<file path="config.mk">
export PLATFORM = asap7
export DESIGN_NAME = mips_mc_control_flat
export DESIGN_NICKNAME = d
export VERILOG_FILES = /design/src/rtl/mips_mc_control_if.sv /design/src/rtl/mips_mc_control.sv /design/src/flat_wrapper.sv
export SDC_FILE = /design/constraint.sdc
export NUM_CORES = 1
export LEC_CHECK = 0
export BUFFER_PORTS_ARGS = -buffer_cell BUFx2_ASAP7_75t_R
export CAP_MARGIN = 5
export CORE_UTILIZATION = 45
export CORNER = TC
export DETAILED_ROUTE_END_ITERATION = 6
export GPL_ROUTABILITY_DRIVEN = 1
export HOLD_SLACK_MARGIN = 10.0
export PLACE_DENSITY = 0.7
export SLEW_MARGIN = 20
export SYNTH_ARGS = -nofsm -noshare
export SYNTH_HDL_FRONTEND = slang
export SYNTH_SLANG_ARGS = --single-unit
export TNS_END_PERCENT = 5
</file>
<file path="constraint.sdc">
# times in ps, capacitances in fF
create_clock -name Clk -period 420 [get_ports Clk]
set_input_delay 0 -clock Clk [delete_from_list [all_inputs] [get_ports Clk]]
set_output_delay 0 -clock Clk [all_outputs]
set_load 2 [all_outputs]
</file>
<file path="src/rtl/mips_mc_control_if.sv">
// Control bundle between the multicycle MIPS control FSM (master) and the datapath (slave).
interface mips_mc_control_if #(parameter int CNT_W = 32);
  logic [5:0]       Op;
  logic             MemReady;
  logic             PCwrite;
  logic             PCwriteCOND;
  logic [1:0]       PCsource;
  logic             IorD;
  logic             MemRead;
  logic             MemWrite;
  logic             IRwrite;
  logic             RegDst;
  logic             MemtoReg;
  logic             RegWrite;
  logic             ALUSrcA;
  logic [1:0]       ALUSrcB;
  logic [1:0]       ALUOp;
  logic [3:0]       State;
  logic [CNT_W-1:0] InstrCount;
  logic             IllegalOp;

  modport master (
    input  Op, MemReady,
    output PCwrite, PCwriteCOND, PCsource, IorD, MemRead, MemWrite, IRwrite,
           RegDst, MemtoReg, RegWrite, ALUSrcA, ALUSrcB, ALUOp,
           State, InstrCount, IllegalOp
  );

  modport slave (
    output Op, MemReady,
    input  PCwrite, PCwriteCOND, PCsource, IorD, MemRead, MemWrite, IRwrite,
           RegDst, MemtoReg, RegWrite, ALUSrcA, ALUSrcB, ALUOp,
           State, InstrCount, IllegalOp
  );
endinterface

</file>
<file path="src/rtl/mips_mc_control.sv">
// Multicycle MIPS main control FSM: state register with controls decoded from state
// (+MemReady); stalls on memory, counts retired instructions, traps illegal opcodes.
module mips_mc_control #(
  parameter int CNT_W = 32
) (
  input logic              Clk,
  input logic              Reset_n,
  mips_mc_control_if.master bus
);

  typedef enum logic [3:0] {
    S_FETCH   = 4'd0,
    S_DECODE  = 4'd1,
    S_MEMADR  = 4'd2,
    S_MEMRD   = 4'd3,
    S_MEMWB   = 4'd4,
    S_MEMWR   = 4'd5,
    S_REX     = 4'd6,
    S_RWB     = 4'd7,
    S_BEQ     = 4'd8,
    S_JMP     = 4'd9,
    S_ADDIEX  = 4'd10,
    S_ADDIWB  = 4'd11,
    S_ILLEGAL = 4'd12,
    S_RST     = 4'd13
  } state_t;

  localparam logic [5:0] OP_R    = 6'b000000;
  localparam logic [5:0] OP_LW   = 6'b100011;
  localparam logic [5:0] OP_SW   = 6'b101011;
  localparam logic [5:0] OP_BEQ  = 6'b000100;
  localparam logic [5:0] OP_J    = 6'b000010;
  localparam logic [5:0] OP_ADDI = 6'b001000;

  state_t           state;
  state_t           nxt;
  logic             retire;
  logic [CNT_W-1:0] cnt;
  logic             illegal;

  always_comb begin
    nxt    = S_FETCH;
    retire = 1'b0;
    case (state)
      S_RST:    nxt = S_FETCH;
      S_FETCH:  nxt = bus.MemReady ? S_DECODE : S_FETCH;
      S_DECODE: begin
        case (bus.Op)
          OP_R:         nxt = S_REX;
          OP_LW, OP_SW: nxt = S_MEMADR;
          OP_BEQ:       nxt = S_BEQ;
          OP_J:         nxt = S_JMP;
          OP_ADDI:      nxt = S_ADDIEX;
          default:      nxt = S_ILLEGAL;
        endcase
      end
      // Only lw/sw reach MEMADR, so anything but sw is a load
      S_MEMADR: nxt = (bus.Op == OP_SW) ? S_MEMWR : S_MEMRD;
      S_MEMRD:  nxt = bus.MemReady ? S_MEMWB : S_MEMRD;
      S_MEMWB:  begin nxt = S_FETCH; retire = 1'b1; end
      S_MEMWR:  begin
        nxt    = bus.MemReady ? S_FETCH : S_MEMWR;
        retire = bus.MemReady;
      end
      S_REX:     nxt = S_RWB;
      S_RWB:     begin nxt = S_FETCH; retire = 1'b1; end
      S_BEQ:     begin nxt = S_FETCH; retire = 1'b1; end
      S_JMP:     begin nxt = S_FETCH; retire = 1'b1; end
      S_ADDIEX:  nxt = S_ADDIWB;
      S_ADDIWB:  begin nxt = S_FETCH; retire = 1'b1; end
      S_ILLEGAL: nxt = S_ILLEGAL;
      default:   nxt = S_FETCH;
    endcase
  end

  always_ff @(posedge Clk or negedge Reset_n) begin
    if (!Reset_n) begin
      state   <= S_RST;
      cnt     <= '0;
      illegal <= 1'b0;
    end else begin
      state <= nxt;
      if (retire) cnt <= cnt + {{(CNT_W-1){1'b0}}, 1'b1};
      if (state == S_ILLEGAL) illegal <= 1'b1;
    end
  end

  always_comb begin
    bus.PCwrite     = 1'b0;
    bus.PCwriteCOND = 1'b0;
    bus.PCsource    = 2'b00;
    bus.IorD        = 1'b0;
    bus.MemRead     = 1'b0;
    bus.MemWrite    = 1'b0;
    bus.IRwrite     = 1'b0;
    bus.RegDst      = 1'b0;
    bus.MemtoReg    = 1'b0;
    bus.RegWrite    = 1'b0;
    bus.ALUSrcA     = 1'b0;
    bus.ALUSrcB     = 2'b00;
    bus.ALUOp       = 2'b00;
    case (state)
      S_FETCH: begin
        bus.MemRead = 1'b1;
        bus.ALUSrcB = 2'b01;
        bus.IRwrite = bus.MemReady;
        bus.PCwrite = bus.MemReady;
      end
      S_DECODE: bus.ALUSrcB = 2'b11;
      S_MEMADR, S_ADDIEX: begin
        bus.ALUSrcA = 1'b1;
        bus.ALUSrcB = 2'b10;
      end
      S_MEMRD: begin
        bus.MemRead = 1'b1;
        bus.IorD    = 1'b1;
      end
      S_MEMWB: begin
        bus.RegWrite = 1'b1;
        bus.MemtoReg = 1'b1;
      end
      S_MEMWR: begin
        bus.MemWrite = 1'b1;
        bus.IorD     = 1'b1;
      end
      S_REX: begin
        bus.ALUSrcA = 1'b1;
        bus.ALUOp   = 2'b10;
      end
      S_RWB: begin
        bus.RegWrite = 1'b1;
        bus.RegDst   = 1'b1;
      end
      S_BEQ: begin
        bus.ALUSrcA     = 1'b1;
        bus.ALUOp       = 2'b01;
        bus.PCwriteCOND = 1'b1;
        bus.PCsource    = 2'b01;
      end
      S_JMP: begin
        bus.PCwrite  = 1'b1;
        bus.PCsource = 2'b10;
      end
      S_ADDIWB: bus.RegWrite = 1'b1;
      default: ;
    endcase
  end

  assign bus.State      = state;
  assign bus.InstrCount = cnt;
  assign bus.IllegalOp  = illegal;

endmodule

</file>
<file path="src/flat_wrapper.sv">
// flat-port wrapper written by rule: the top's interface ports become plain ports
module mips_mc_control_flat 
#(
  parameter int CNT_W = 32
)
  (Clk, Reset_n, bus_Op, bus_MemReady, bus_PCwrite, bus_PCwriteCOND, bus_PCsource, bus_IorD, bus_MemRead, bus_MemWrite, bus_IRwrite, bus_RegDst, bus_MemtoReg, bus_RegWrite, bus_ALUSrcA, bus_ALUSrcB, bus_ALUOp, bus_State, bus_InstrCount, bus_IllegalOp);
  mips_mc_control_if #(.CNT_W(CNT_W)) bus_i ();
  input logic Clk;
  input logic Reset_n;
  input wire logic [$bits(bus_i.Op)-1:0] bus_Op;
  input wire logic [$bits(bus_i.MemReady)-1:0] bus_MemReady;
  output wire logic [$bits(bus_i.PCwrite)-1:0] bus_PCwrite;
  output wire logic [$bits(bus_i.PCwriteCOND)-1:0] bus_PCwriteCOND;
  output wire logic [$bits(bus_i.PCsource)-1:0] bus_PCsource;
  output wire logic [$bits(bus_i.IorD)-1:0] bus_IorD;
  output wire logic [$bits(bus_i.MemRead)-1:0] bus_MemRead;
  output wire logic [$bits(bus_i.MemWrite)-1:0] bus_MemWrite;
  output wire logic [$bits(bus_i.IRwrite)-1:0] bus_IRwrite;
  output wire logic [$bits(bus_i.RegDst)-1:0] bus_RegDst;
  output wire logic [$bits(bus_i.MemtoReg)-1:0] bus_MemtoReg;
  output wire logic [$bits(bus_i.RegWrite)-1:0] bus_RegWrite;
  output wire logic [$bits(bus_i.ALUSrcA)-1:0] bus_ALUSrcA;
  output wire logic [$bits(bus_i.ALUSrcB)-1:0] bus_ALUSrcB;
  output wire logic [$bits(bus_i.ALUOp)-1:0] bus_ALUOp;
  output wire logic [$bits(bus_i.State)-1:0] bus_State;
  output wire logic [$bits(bus_i.InstrCount)-1:0] bus_InstrCount;
  output wire logic [$bits(bus_i.IllegalOp)-1:0] bus_IllegalOp;
  assign bus_i.Op = bus_Op;
  assign bus_i.MemReady = bus_MemReady;
  assign bus_PCwrite = bus_i.PCwrite;
  assign bus_PCwriteCOND = bus_i.PCwriteCOND;
  assign bus_PCsource = bus_i.PCsource;
  assign bus_IorD = bus_i.IorD;
  assign bus_MemRead = bus_i.MemRead;
  assign bus_MemWrite = bus_i.MemWrite;
  assign bus_IRwrite = bus_i.IRwrite;
  assign bus_RegDst = bus_i.RegDst;
  assign bus_MemtoReg = bus_i.MemtoReg;
  assign bus_RegWrite = bus_i.RegWrite;
  assign bus_ALUSrcA = bus_i.ALUSrcA;
  assign bus_ALUSrcB = bus_i.ALUSrcB;
  assign bus_ALUOp = bus_i.ALUOp;
  assign bus_State = bus_i.State;
  assign bus_InstrCount = bus_i.InstrCount;
  assign bus_IllegalOp = bus_i.IllegalOp;
  mips_mc_control #(.CNT_W(CNT_W)) u_core (.Clk(Clk), .Reset_n(Reset_n), .bus(bus_i));
endmodule
</file>
<file path="asap7_excerpts/config.mk">
# Some lines of asap7/config.mk
# The design's config.mk overrides what is set with ?=.
export DONT_USE_CELLS          = *x1p*_ASAP7* *xp*_ASAP7*
export DONT_USE_CELLS          += SDF* ICG*
export PLACE_DENSITY ?= 0.60
export MIN_ROUTING_LAYER       ?= M2
export MIN_CLK_ROUTING_LAYER   ?= M4
export MAX_ROUTING_LAYER       ?= M7
</file>
<file path="asap7_excerpts/tech.lef">
# Some lines of asap7/lef/asap7_tech_1x_201209.lef
LAYER M2
  TYPE ROUTING ;
  DIRECTION HORIZONTAL ;
  WIDTH 0.018 ;
  PITCH 0.045 0.036 ;
END M2
LAYER M3
  TYPE ROUTING ;
  DIRECTION VERTICAL ;
  PITCH 0.036 ;
  WIDTH 0.018 ;
END M3
LAYER M4
  TYPE ROUTING ;
  DIRECTION HORIZONTAL ;
  PITCH 0.048 ;
  WIDTH 0.024 ;
END M4
LAYER M5
  TYPE ROUTING ;
  DIRECTION VERTICAL ;
  PITCH 0.048 ;
  WIDTH 0.024 ;
END M5
LAYER M6
  TYPE ROUTING ;
  DIRECTION HORIZONTAL ;
  PITCH 0.064 ;
  WIDTH 0.032 ;
END M6
LAYER M7
  TYPE ROUTING ;
  DIRECTION VERTICAL ;
  PITCH 0.064 ;
  WIDTH 0.032 ;
  TYPE ROUTING ;
  DIRECTION VERTICAL ;
END M7
# Some lines of asap7/lef/asap7sc7p5t_28_R_1x_220121a.lef
SITE asap7sc7p5t
  CLASS CORE ;
  SIZE 0.054 BY 0.270 ;
END asap7sc7p5t
</file>
<file path="asap7_excerpts/setRC.tcl">
# Some lines of asap7/setRC.tcl
# kohm/um and fF/um, for estimates until the routed wires are extracted.
set_layer_rc -layer M2 -resistance 4.62311E-02 -capacitance 1.84542E-01
set_layer_rc -layer M3 -resistance 3.63251E-02 -capacitance 1.53955E-01
set_layer_rc -layer M4 -resistance 2.03083E-02 -capacitance 1.89434E-01
set_layer_rc -layer M5 -resistance 1.93005E-02 -capacitance 1.71593E-01
set_layer_rc -layer M6 -resistance 1.18619E-02 -capacitance 1.76146E-01
set_layer_rc -layer M7 -resistance 1.25311E-02 -capacitance 1.47030E-01
set_wire_rc -signal -resistance 3.23151E-02 -capacitance 1.73323E-01
set_wire_rc -clock -resistance 5.13971E-02 -capacitance 1.44549E-01
</file>
<file path="asap7_excerpts/cells.lib">
/* An excerpt, not the whole library; the values are those that the flow read. It holds, for a
   selection of cell families, the type with the most instances after synthesis. It also covers part
   of the worst setup path after layout. Some of that path's arcs have their delay table, with only
   the index points near the path's slews and loads. Of an arc's conditions, only those that set its
   delay on the path are kept. Units and nominal conditions, the same in each file, are given once.
   Other cells, attributes and tables are omitted. */
/* asap7/lib/NLDM/asap7sc7p5t_AO_RVT_TT_nldm_211120.lib.gz */
library (asap7sc7p5t_AO_RVT_TT_nldm_211120) {
  delay_model : table_lookup;
  capacitive_load_unit (1,ff);
  leakage_power_unit : "1pW";
  time_unit : "1ps";
  voltage_unit : "1V";
  input_threshold_pct_fall : 50;
  input_threshold_pct_rise : 50;
  nom_temperature : 25;
  nom_voltage : 0.7;
  output_threshold_pct_fall : 50;
  output_threshold_pct_rise : 50;
  slew_lower_threshold_pct_fall : 10;
  slew_lower_threshold_pct_rise : 10;
  slew_upper_threshold_pct_fall : 90;
  slew_upper_threshold_pct_rise : 90;
  operating_conditions (PVT_0P7V_25C) {
    process : 1;
    temperature : 25;
    voltage : 0.7;
  }
  lu_table_template (delay_template_7x7_x1) {
    variable_1 : input_net_transition;
    variable_2 : total_output_net_capacitance;
  }
  cell (AO21x1_ASAP7_75t_R) {
    area : 0.08748;
    pin (Y) {
      direction : output;
      function : "(A1 * A2) + (B)";
      timing () {
        related_pin : "B";
        timing_sense : positive_unate;
        timing_type : combinational;
        when : "(!A1 * A2)";
        cell_fall (delay_template_7x7_x1) {
          index_1 ("10, 20");
          index_2 ("1.44, 2.88, 5.76");
          values ( \
            "25.1099, 30.3734, 40.0511", \
            "27.6486, 32.9208, 42.6057" \
          );
        }
      }
    }
    pin (A1) {
      direction : input;
      capacitance : 0.556025;
      rise_capacitance : 0.556025;
      fall_capacitance : 0.547479;
    }
    pin (A2) {
      direction : input;
      capacitance : 0.57002;
      rise_capacitance : 0.57002;
      fall_capacitance : 0.56961;
    }
    pin (B) {
      direction : input;
      capacitance : 0.570737;
      rise_capacitance : 0.56451;
      fall_capacitance : 0.570737;
    }
  }
}
/* asap7/lib/NLDM/asap7sc7p5t_INVBUF_RVT_TT_nldm_220122.lib.gz */
library (asap7sc7p5t_INVBUF_RVT_TT_nldm_211120) {
  cell (INVx1_ASAP7_75t_R) {
    area : 0.04374;
    leakage_power () {
      value : 51.1588;
    }
    pin (Y) {
      direction : output;
      function : "!A";
    }
    pin (A) {
      direction : input;
      capacitance : 0.619928;
      rise_capacitance : 0.619928;
      fall_capacitance : 0.619647;
    }
  }
}
/* asap7/lib/NLDM/asap7sc7p5t_SEQ_RVT_TT_nldm_220123.lib */
library (asap7sc7p5t_SEQ_RVT_TT_nldm_220123) {
  lu_table_template (delay_template_7x7) {
    variable_1 : input_net_transition;
    variable_2 : total_output_net_capacitance;
  }
  cell (DFFASRHQNx1_ASAP7_75t_R) {
    area : 0.37908;
    leakage_power () {
      value : 288.555;
    }
    pin (QN) {
      direction : output;
      function : "IQN";
      timing () {
        related_pin : "CLK";
        timing_sense : non_unate;
        timing_type : rising_edge;
        cell_fall (delay_template_7x7) {
          index_1 ("10, 20, 40");
          index_2 ("5.76, 11.52, 23.04");
          values ( \
            "82.3745, 103.994, 142.767", \
            "85.7377, 107.359, 146.133", \
            "91.4094, 113.046, 151.79" \
          );
        }
      }
    }
    pin (CLK) {
      direction : input;
      capacitance : 0.462899;
      rise_capacitance : 0.462899;
      fall_capacitance : 0.461096;
    }
    pin (D) {
      direction : input;
      capacitance : 0.561679;
      rise_capacitance : 0.561679;
      fall_capacitance : 0.558755;
    }
    pin (RESETN) {
      direction : input;
      capacitance : 0.73979;
      rise_capacitance : 0.73979;
      fall_capacitance : 0.737324;
    }
    pin (SETN) {
      direction : input;
      capacitance : 1.07945;
      rise_capacitance : 1.07724;
      fall_capacitance : 1.07945;
    }
    ff (IQN,IQNN) {
      clear : "!SETN";
      clocked_on : "CLK";
      next_state : "!D";
      preset : "!RESETN";
    }
  }
}
/* asap7/lib/NLDM/asap7sc7p5t_SIMPLE_RVT_TT_nldm_211120.lib.gz */
library (asap7sc7p5t_SIMPLE_RVT_TT_nldm_211120) {
  lu_table_template (delay_template_7x7_x1) {
    variable_1 : input_net_transition;
    variable_2 : total_output_net_capacitance;
  }
  cell (AND2x2_ASAP7_75t_R) {
    area : 0.08748;
    pin (Y) {
      direction : output;
      function : "(A * B)";
      timing () {
        related_pin : "A";
        timing_sense : positive_unate;
        timing_type : combinational;
        cell_fall (delay_template_7x7_x1) {
          index_1 ("40, 80, 160");
          index_2 ("2.88, 5.76");
          values ( \
            "35.2617, 40.5906", \
            "45.4473, 51.0381", \
            "59.8294, 65.762" \
          );
        }
      }
    }
    pin (A) {
      direction : input;
      capacitance : 0.483326;
      rise_capacitance : 0.483326;
      fall_capacitance : 0.470103;
    }
    pin (B) {
      direction : input;
      capacitance : 0.526322;
      rise_capacitance : 0.526025;
      fall_capacitance : 0.526322;
    }
  }
  cell (OR3x1_ASAP7_75t_R) {
    area : 0.08748;
    leakage_power () {
      value : 98.7865;
    }
    pin (Y) {
      direction : output;
      function : "(A) + (B) + (C)";
      timing () {
        related_pin : "B";
        timing_sense : positive_unate;
        timing_type : combinational;
        cell_fall (delay_template_7x7_x1) {
          index_1 ("20, 40");
          index_2 ("2.88, 5.76, 11.52");
          values ( \
            "40.4876, 50.7821, 69.9154", \
            "45.0603, 55.3883, 74.5117" \
          );
        }
      }
    }
    pin (A) {
      direction : input;
      capacitance : 0.591509;
      rise_capacitance : 0.591509;
      fall_capacitance : 0.589412;
    }
    pin (B) {
      direction : input;
      capacitance : 0.553062;
      rise_capacitance : 0.541743;
      fall_capacitance : 0.553062;
    }
    pin (C) {
      direction : input;
      capacitance : 0.553348;
      rise_capacitance : 0.540973;
      fall_capacitance : 0.553348;
    }
  }
  cell (OR5x1_ASAP7_75t_R) {
    area : 0.11664;
    pin (Y) {
      direction : output;
      function : "(A) + (B) + (C) + (D) + (E)";
      timing () {
        related_pin : "D";
        timing_sense : positive_unate;
        timing_type : combinational;
        cell_fall (delay_template_7x7_x1) {
          index_1 ("40, 80");
          index_2 ("0.72, 1.44");
          values ( \
            "51.3961, 55.9351", \
            "56.8545, 61.5112" \
          );
        }
      }
    }
    pin (A) {
      direction : input;
      capacitance : 0.516661;
      rise_capacitance : 0.516661;
      fall_capacitance : 0.515297;
    }
    pin (B) {
      direction : input;
      capacitance : 0.469667;
      rise_capacitance : 0.458156;
      fall_capacitance : 0.469667;
    }
    pin (C) {
      direction : input;
      capacitance : 0.468006;
      rise_capacitance : 0.456165;
      fall_capacitance : 0.468006;
    }
    pin (D) {
      direction : input;
      capacitance : 0.468636;
      rise_capacitance : 0.457041;
      fall_capacitance : 0.468636;
    }
    pin (E) {
      direction : input;
      capacitance : 0.505944;
      rise_capacitance : 0.493509;
      fall_capacitance : 0.505944;
    }
  }
  cell (XNOR2x2_ASAP7_75t_R) {
    area : 0.16038;
    leakage_power () {
      value : 236.537;
    }
    pin (Y) {
      direction : output;
      function : "(A * B) + (!A * !B)";
      timing () {
        related_pin : "B";
        timing_sense : negative_unate;
        timing_type : combinational;
        when : "!A";
        cell_rise (delay_template_7x7_x1) {
          index_1 ("10, 20");
          index_2 ("1.44, 2.88");
          values ( \
            "29.7374, 33.0178", \
            "32.7222, 36.0274" \
          );
        }
      }
    }
    pin (A) {
      direction : input;
      capacitance : 0.972655;
      rise_capacitance : 0.968393;
      fall_capacitance : 0.972655;
    }
    pin (B) {
      direction : input;
      capacitance : 0.940348;
      rise_capacitance : 0.940348;
      fall_capacitance : 0.83577;
    }
  }
}
</file>
Cells and area after synthesis, for the excerpt's cell types
{ "synth_cell_usage": {"columns": ["cell", "n", "total_area_um2"], "rows": [
  ["INVx1", 40, 1.750],
  ["DFFASRHQNx1", 37, 14.026],
  ["XNOR2x2", 28, 4.491],
  ["OR3x1", 24, 2.100],
  ["AND2x2", 8, 0.700],
  ["AO21x1", 8, 0.700],
  ["OR5x1", 6, 0.700],
  ["other types (20)", 87, 8.631],
  ["all cells", 238, 33.097]
]} }

Cell delays on the worst setup path of the routed design
Loads are pin plus wire capacitance. Wire resistance can move a delay away from a plain table lookup.
{ "layout_launch": {"path_type": "register -> register", "launch_clock_arrival_ps": 53.5} }
{ "layout_path_arcs": {"columns": ["cell", "pins", "edge_in_out", "wire_delay_in_ps", "input_slew_ps", "fanout", "output_load_fF", "arc_delay_ps"], "rows": [
  ["DFFASRHQNx1", "CLK -> QN", "rise -> fall", 0.0, 37.0, 13, 11.09, 109.6],
  ["AND2x2", "A -> Y", "fall -> fall", 1.4, 95.1, 5, 3.11, 48.6],
  ["AO21x1", "B -> Y", "fall -> fall", 0.1, 18.3, 6, 4.29, 37.0],
  ["OR3x1", "B -> Y", "fall -> fall", 0.4, 35.8, 9, 7.01, 57.7],
  ["OR5x1", "D -> Y", "fall -> fall", 1.7, 56.8, 1, 0.94, 55.1],
  ["XNOR2x2", "B -> Y", "fall -> rise", 0.1, 18.6, 1, 0.60, 30.4]
]} }
{ "layout_path_end": {"arrival_time_ps": 395.6, "required_time_ps": 458.8, "setup_slack_ps": 63.2} }

==> impl_metrics.py <==
metrics = {
    "floorplanning": {
        "fp.coreArea_um2": 71.41,
        "die_area_um2": 111.9,
        "start_util_pct": 46.35,
        "num_rows": 31,
        "ios": 62,
        "dieWidth_um": 10.58,
        "die_y_um": 10.58,
    },
    "sta": {
        "fin_skew_ps": 4.703,
        "rsz0062_at_grt": "false",
        "hold_viol_final": 0,
        "finalSetupTns_ps": 0,
        "final_max_slew_viol_count": 0,
        "setup_ws_ps": 63.17,
        "fmax_mhz": 2802,
        "tightest_slew_ps": 144.0,
        "relSlewSlack_pct": 54.99,
        "finalCritPeriodShare_pct": 84.96,
        "period_minus_slack_ps": 356.8,
        "setup-violations-final": 0,
    },
    "clocking": {
        "cts_buffer_depth": 2,
        "cts_tree": "built",
        "cts_hold_buffers": 13,
        "cts_setup_buffers": 0,
        "insertion_delay_ps": 54,
        "htreeDepth": 2,
        "clk_pin_slew_ps": 37,
        "numClockSinks": 37,
        "cts_resized": 0,
        "cts_root_buf": "BUFx2",
        "numCtsBuffers": 5,
    },
    "routing": {
        "wire_per_inst_um": 1.645,
        "antenna_left": 0,
        "drc_errors": 0,
        "firstDrtPassIters": 3,
        "num_vias": 2473,
        "drt-total-wl_um": 673,
        "drt_iter0_markers": 50,
        "viasPerCell": 6.046,
    },
    "yosys": {
        "syn-cell-area_um2": 33.10,
        "synth_comb_area_leader": "simple AND/OR/NAND/NOR gates",
        "netlist_instances": 238,
        "yosys_warnings": 1,
        "synth_cell_types": 27,
        "synth-compound-area-share_pct": 7.048,
        "post_synth.cell_area_avg_um2": 0.1391,
        "synthXorXnorAreaFrac_pct": 16.12,
        "synth_simple_gate_area_share_pct": 25.68,
        "yosys.area_share.adder_pct": 0,
        "synth-seq-cells": 37,
        "synth-seq-area-share_pct": 42.38,
    },
    "placed_design": {
        "io_buffers": 61,
        "globalplace.congestion": 0.5459,
        "dp_slack_ps": 68.79,
        "dp_hpwl_um": 516,
    },
    "power_and_ir_drop": {
        "p_leak_nw": 34.93,
        "ir_worst_vdd_uv": 1806,
        "power_density_nw_per_um2": 9467,
    },
    "critical_path": {
        "slowest_delay_ps": 110,
        "critPathSlowestCell": "DFFASRHQNx1",
        "worstPathCellList": "AND2x2, AO21x1, OR3x1, OR5x1, XNOR2x2",
        "critPathLaunchType": "flop",
        "end_kind": "flop",
        "cp_data_arrival_time_ps": 396,
        "crit_type": "reg2reg",
        "required_ps": 459,
        "cp_max_fo": 13,
    },
    "grt": {
        "grt_use_m2_pct": 16.16,
        "m3_usage_pct": 15.70,
        "grt_pass1_vias": 2438,
        "grt_pass1_wl_um": 1118,
        "grt_util_m4_pct": 3.432,
        "grt_overflow": 0,
        "grt_max_degree": 35,
        "grt.busiest_layer": "M2",
        "track_usage_pct": 7.715,
    },
    "final_layout": {
        "final_cell_mix": "79 x BUFx2, 40 x INVx1, 37 x DFFASRHQNx1, 37 x TIEHIx1, 28 x XNOR2x2",
        "area_growth_pct": 27.14,
        "drive_gt1_share_pct": 39.48,
        "diodes": 0,
        "final_nets": 355,
        "final_common_cell": "BUFx2",
    },
    "worst_hold_path": {
        "hold_path.class": "in2reg",
    },
    "outcome": {
        "status": "completed",
    },
    "job": {
        "drv_cap": 0,
    },
}
==> worst paths after layout <==
| kind | from | to | slack [ps] | depth (start not counted) |
|---|---|---|---|---|
| min in group asynchronous | Reset_n | u_core.bus.State[0] | 14 | 6 |
| worst min register to register | u_core.bus.InstrCount[31] | u_core.bus.InstrCount[31] | 63 | 2 |
| worst min-delay path | bus_Op[3] | u_core.bus.State[1] | 12 | 5 |
| worst max register to register | u_core.bus.State[2] | u_core.bus.InstrCount[22] | 63 | 5 |
| worst max-delay path | u_core.bus.State[2] | u_core.bus.InstrCount[22] | 63 | 5 |
| max in group asynchronous | Reset_n | u_core.bus.InstrCount[9] | 339 | 6 |
==> state kept, by name, indices dropped and copies added (netlist names) <==
name                   count
u_core.bus.InstrCount     32
u_core.bus.IllegalOp       1
u_core.bus.State           4
==> worst max-delay path: cells and delay by family (launching register included) <==
family / cells / cell delay [ps]
simple gates: 3 / 161
flops: 1 / 110
compound gates: 1 / 37
xor+xnor: 1 / 30
==> power by group <==
part	leakage, nW	internal, mW	switching (mW)	total, mW
registers	7.05	0.116	0.0271	0.143
logic	26.9	0.0947	0.0924	0.187
clock network	1.01	0.0316	0.0371	0.0686
==> routing by layer <==
metal | vias to the layer above | part of all wire (%) | wire, um
M7 | - | 0 | 0
M6 | 0 | 0 | 0
M5 | 0 | 3.6 | 24
M4 | 31 | 12 | 78
M3 | 168 | 49 | 331
M2 | 1309 | 36 | 239
M1 | 965 | - | -
==> metrics by stage <==
stage | util (%) | hold WS (ps) | power, mW | std cells | instance area (um^2)
global placement | 56.41 | 36.89 | 0.3293 | 388 | 40.28
detailed placement | 56.41 | 37.50 | 0.3304 | 388 | 40.28
floorplan | - | -26.67 | 0.2823 | 274 | 34.67
global route | 58.92 | 10.15 | 0.4129 | 409 | 42.08
CTS | 58.92 | 11.23 | 0.4002 | 409 | 42.08
finish | 58.92 | 11.98 | 0.3984 | 409 | 42.08
==> final cells by class <==
cell class	count	area (um^2)
Fill cell	415	29.34
Sequential cell	37	14.03
Clock buffer	7	0.7436
Tie cell	37	1.618
Inverter	42	1.866
Tap cell	62	1.808
Multi-Input combinational cell	145	16.17
Timing Repair Buffer	78	5.745
Clock inverter	1	0.1021
==> cell usage after synthesis <==
library cell / number / share of area (%)
NOR3x1: 1 / 0.48
INVx1: 40 / 5.3
XNOR2x1: 3 / 1.6
OR2x2: 5 / 1.3
OAI21x1: 4 / 1.4
TIEHIx1: 1 / 0.13
XOR2x2: 2 / 0.97
BUFx2: 10 / 2.2
AO21x1: 8 / 2.1
AND4x1: 1 / 0.31
AO22x1: 2 / 0.79
XNOR2x2: 28 / 14
OA211x2: 2 / 0.70
NAND2x1: 3 / 0.79
NOR2x1: 10 / 2.6
OR4x2: 2 / 0.70
AND2x2: 8 / 2.1
OR5x1: 6 / 2.1
OA21x2: 2 / 0.62
OR4x1: 21 / 6.5
AOI21x1: 1 / 0.35
AND3x1: 9 / 2.4
AO32x1: 3 / 1.1
INVx2: 2 / 0.35
BUFx3: 3 / 0.79
DFFASRHQNx1: 37 / 42
OR3x1: 24 / 6.3
==> kinds of logic after synthesis <==
| family | Yosys count |
|---|---|
| AND/OR/NAND/NOR | 90 |
| buffers and inverters | 55 |
| flip-flops | 37 |
| XOR/XNOR | 33 |
| AO/OA/AOI/OAI | 22 |
| other | 1 |
Power figures use the tool's default switching activity.
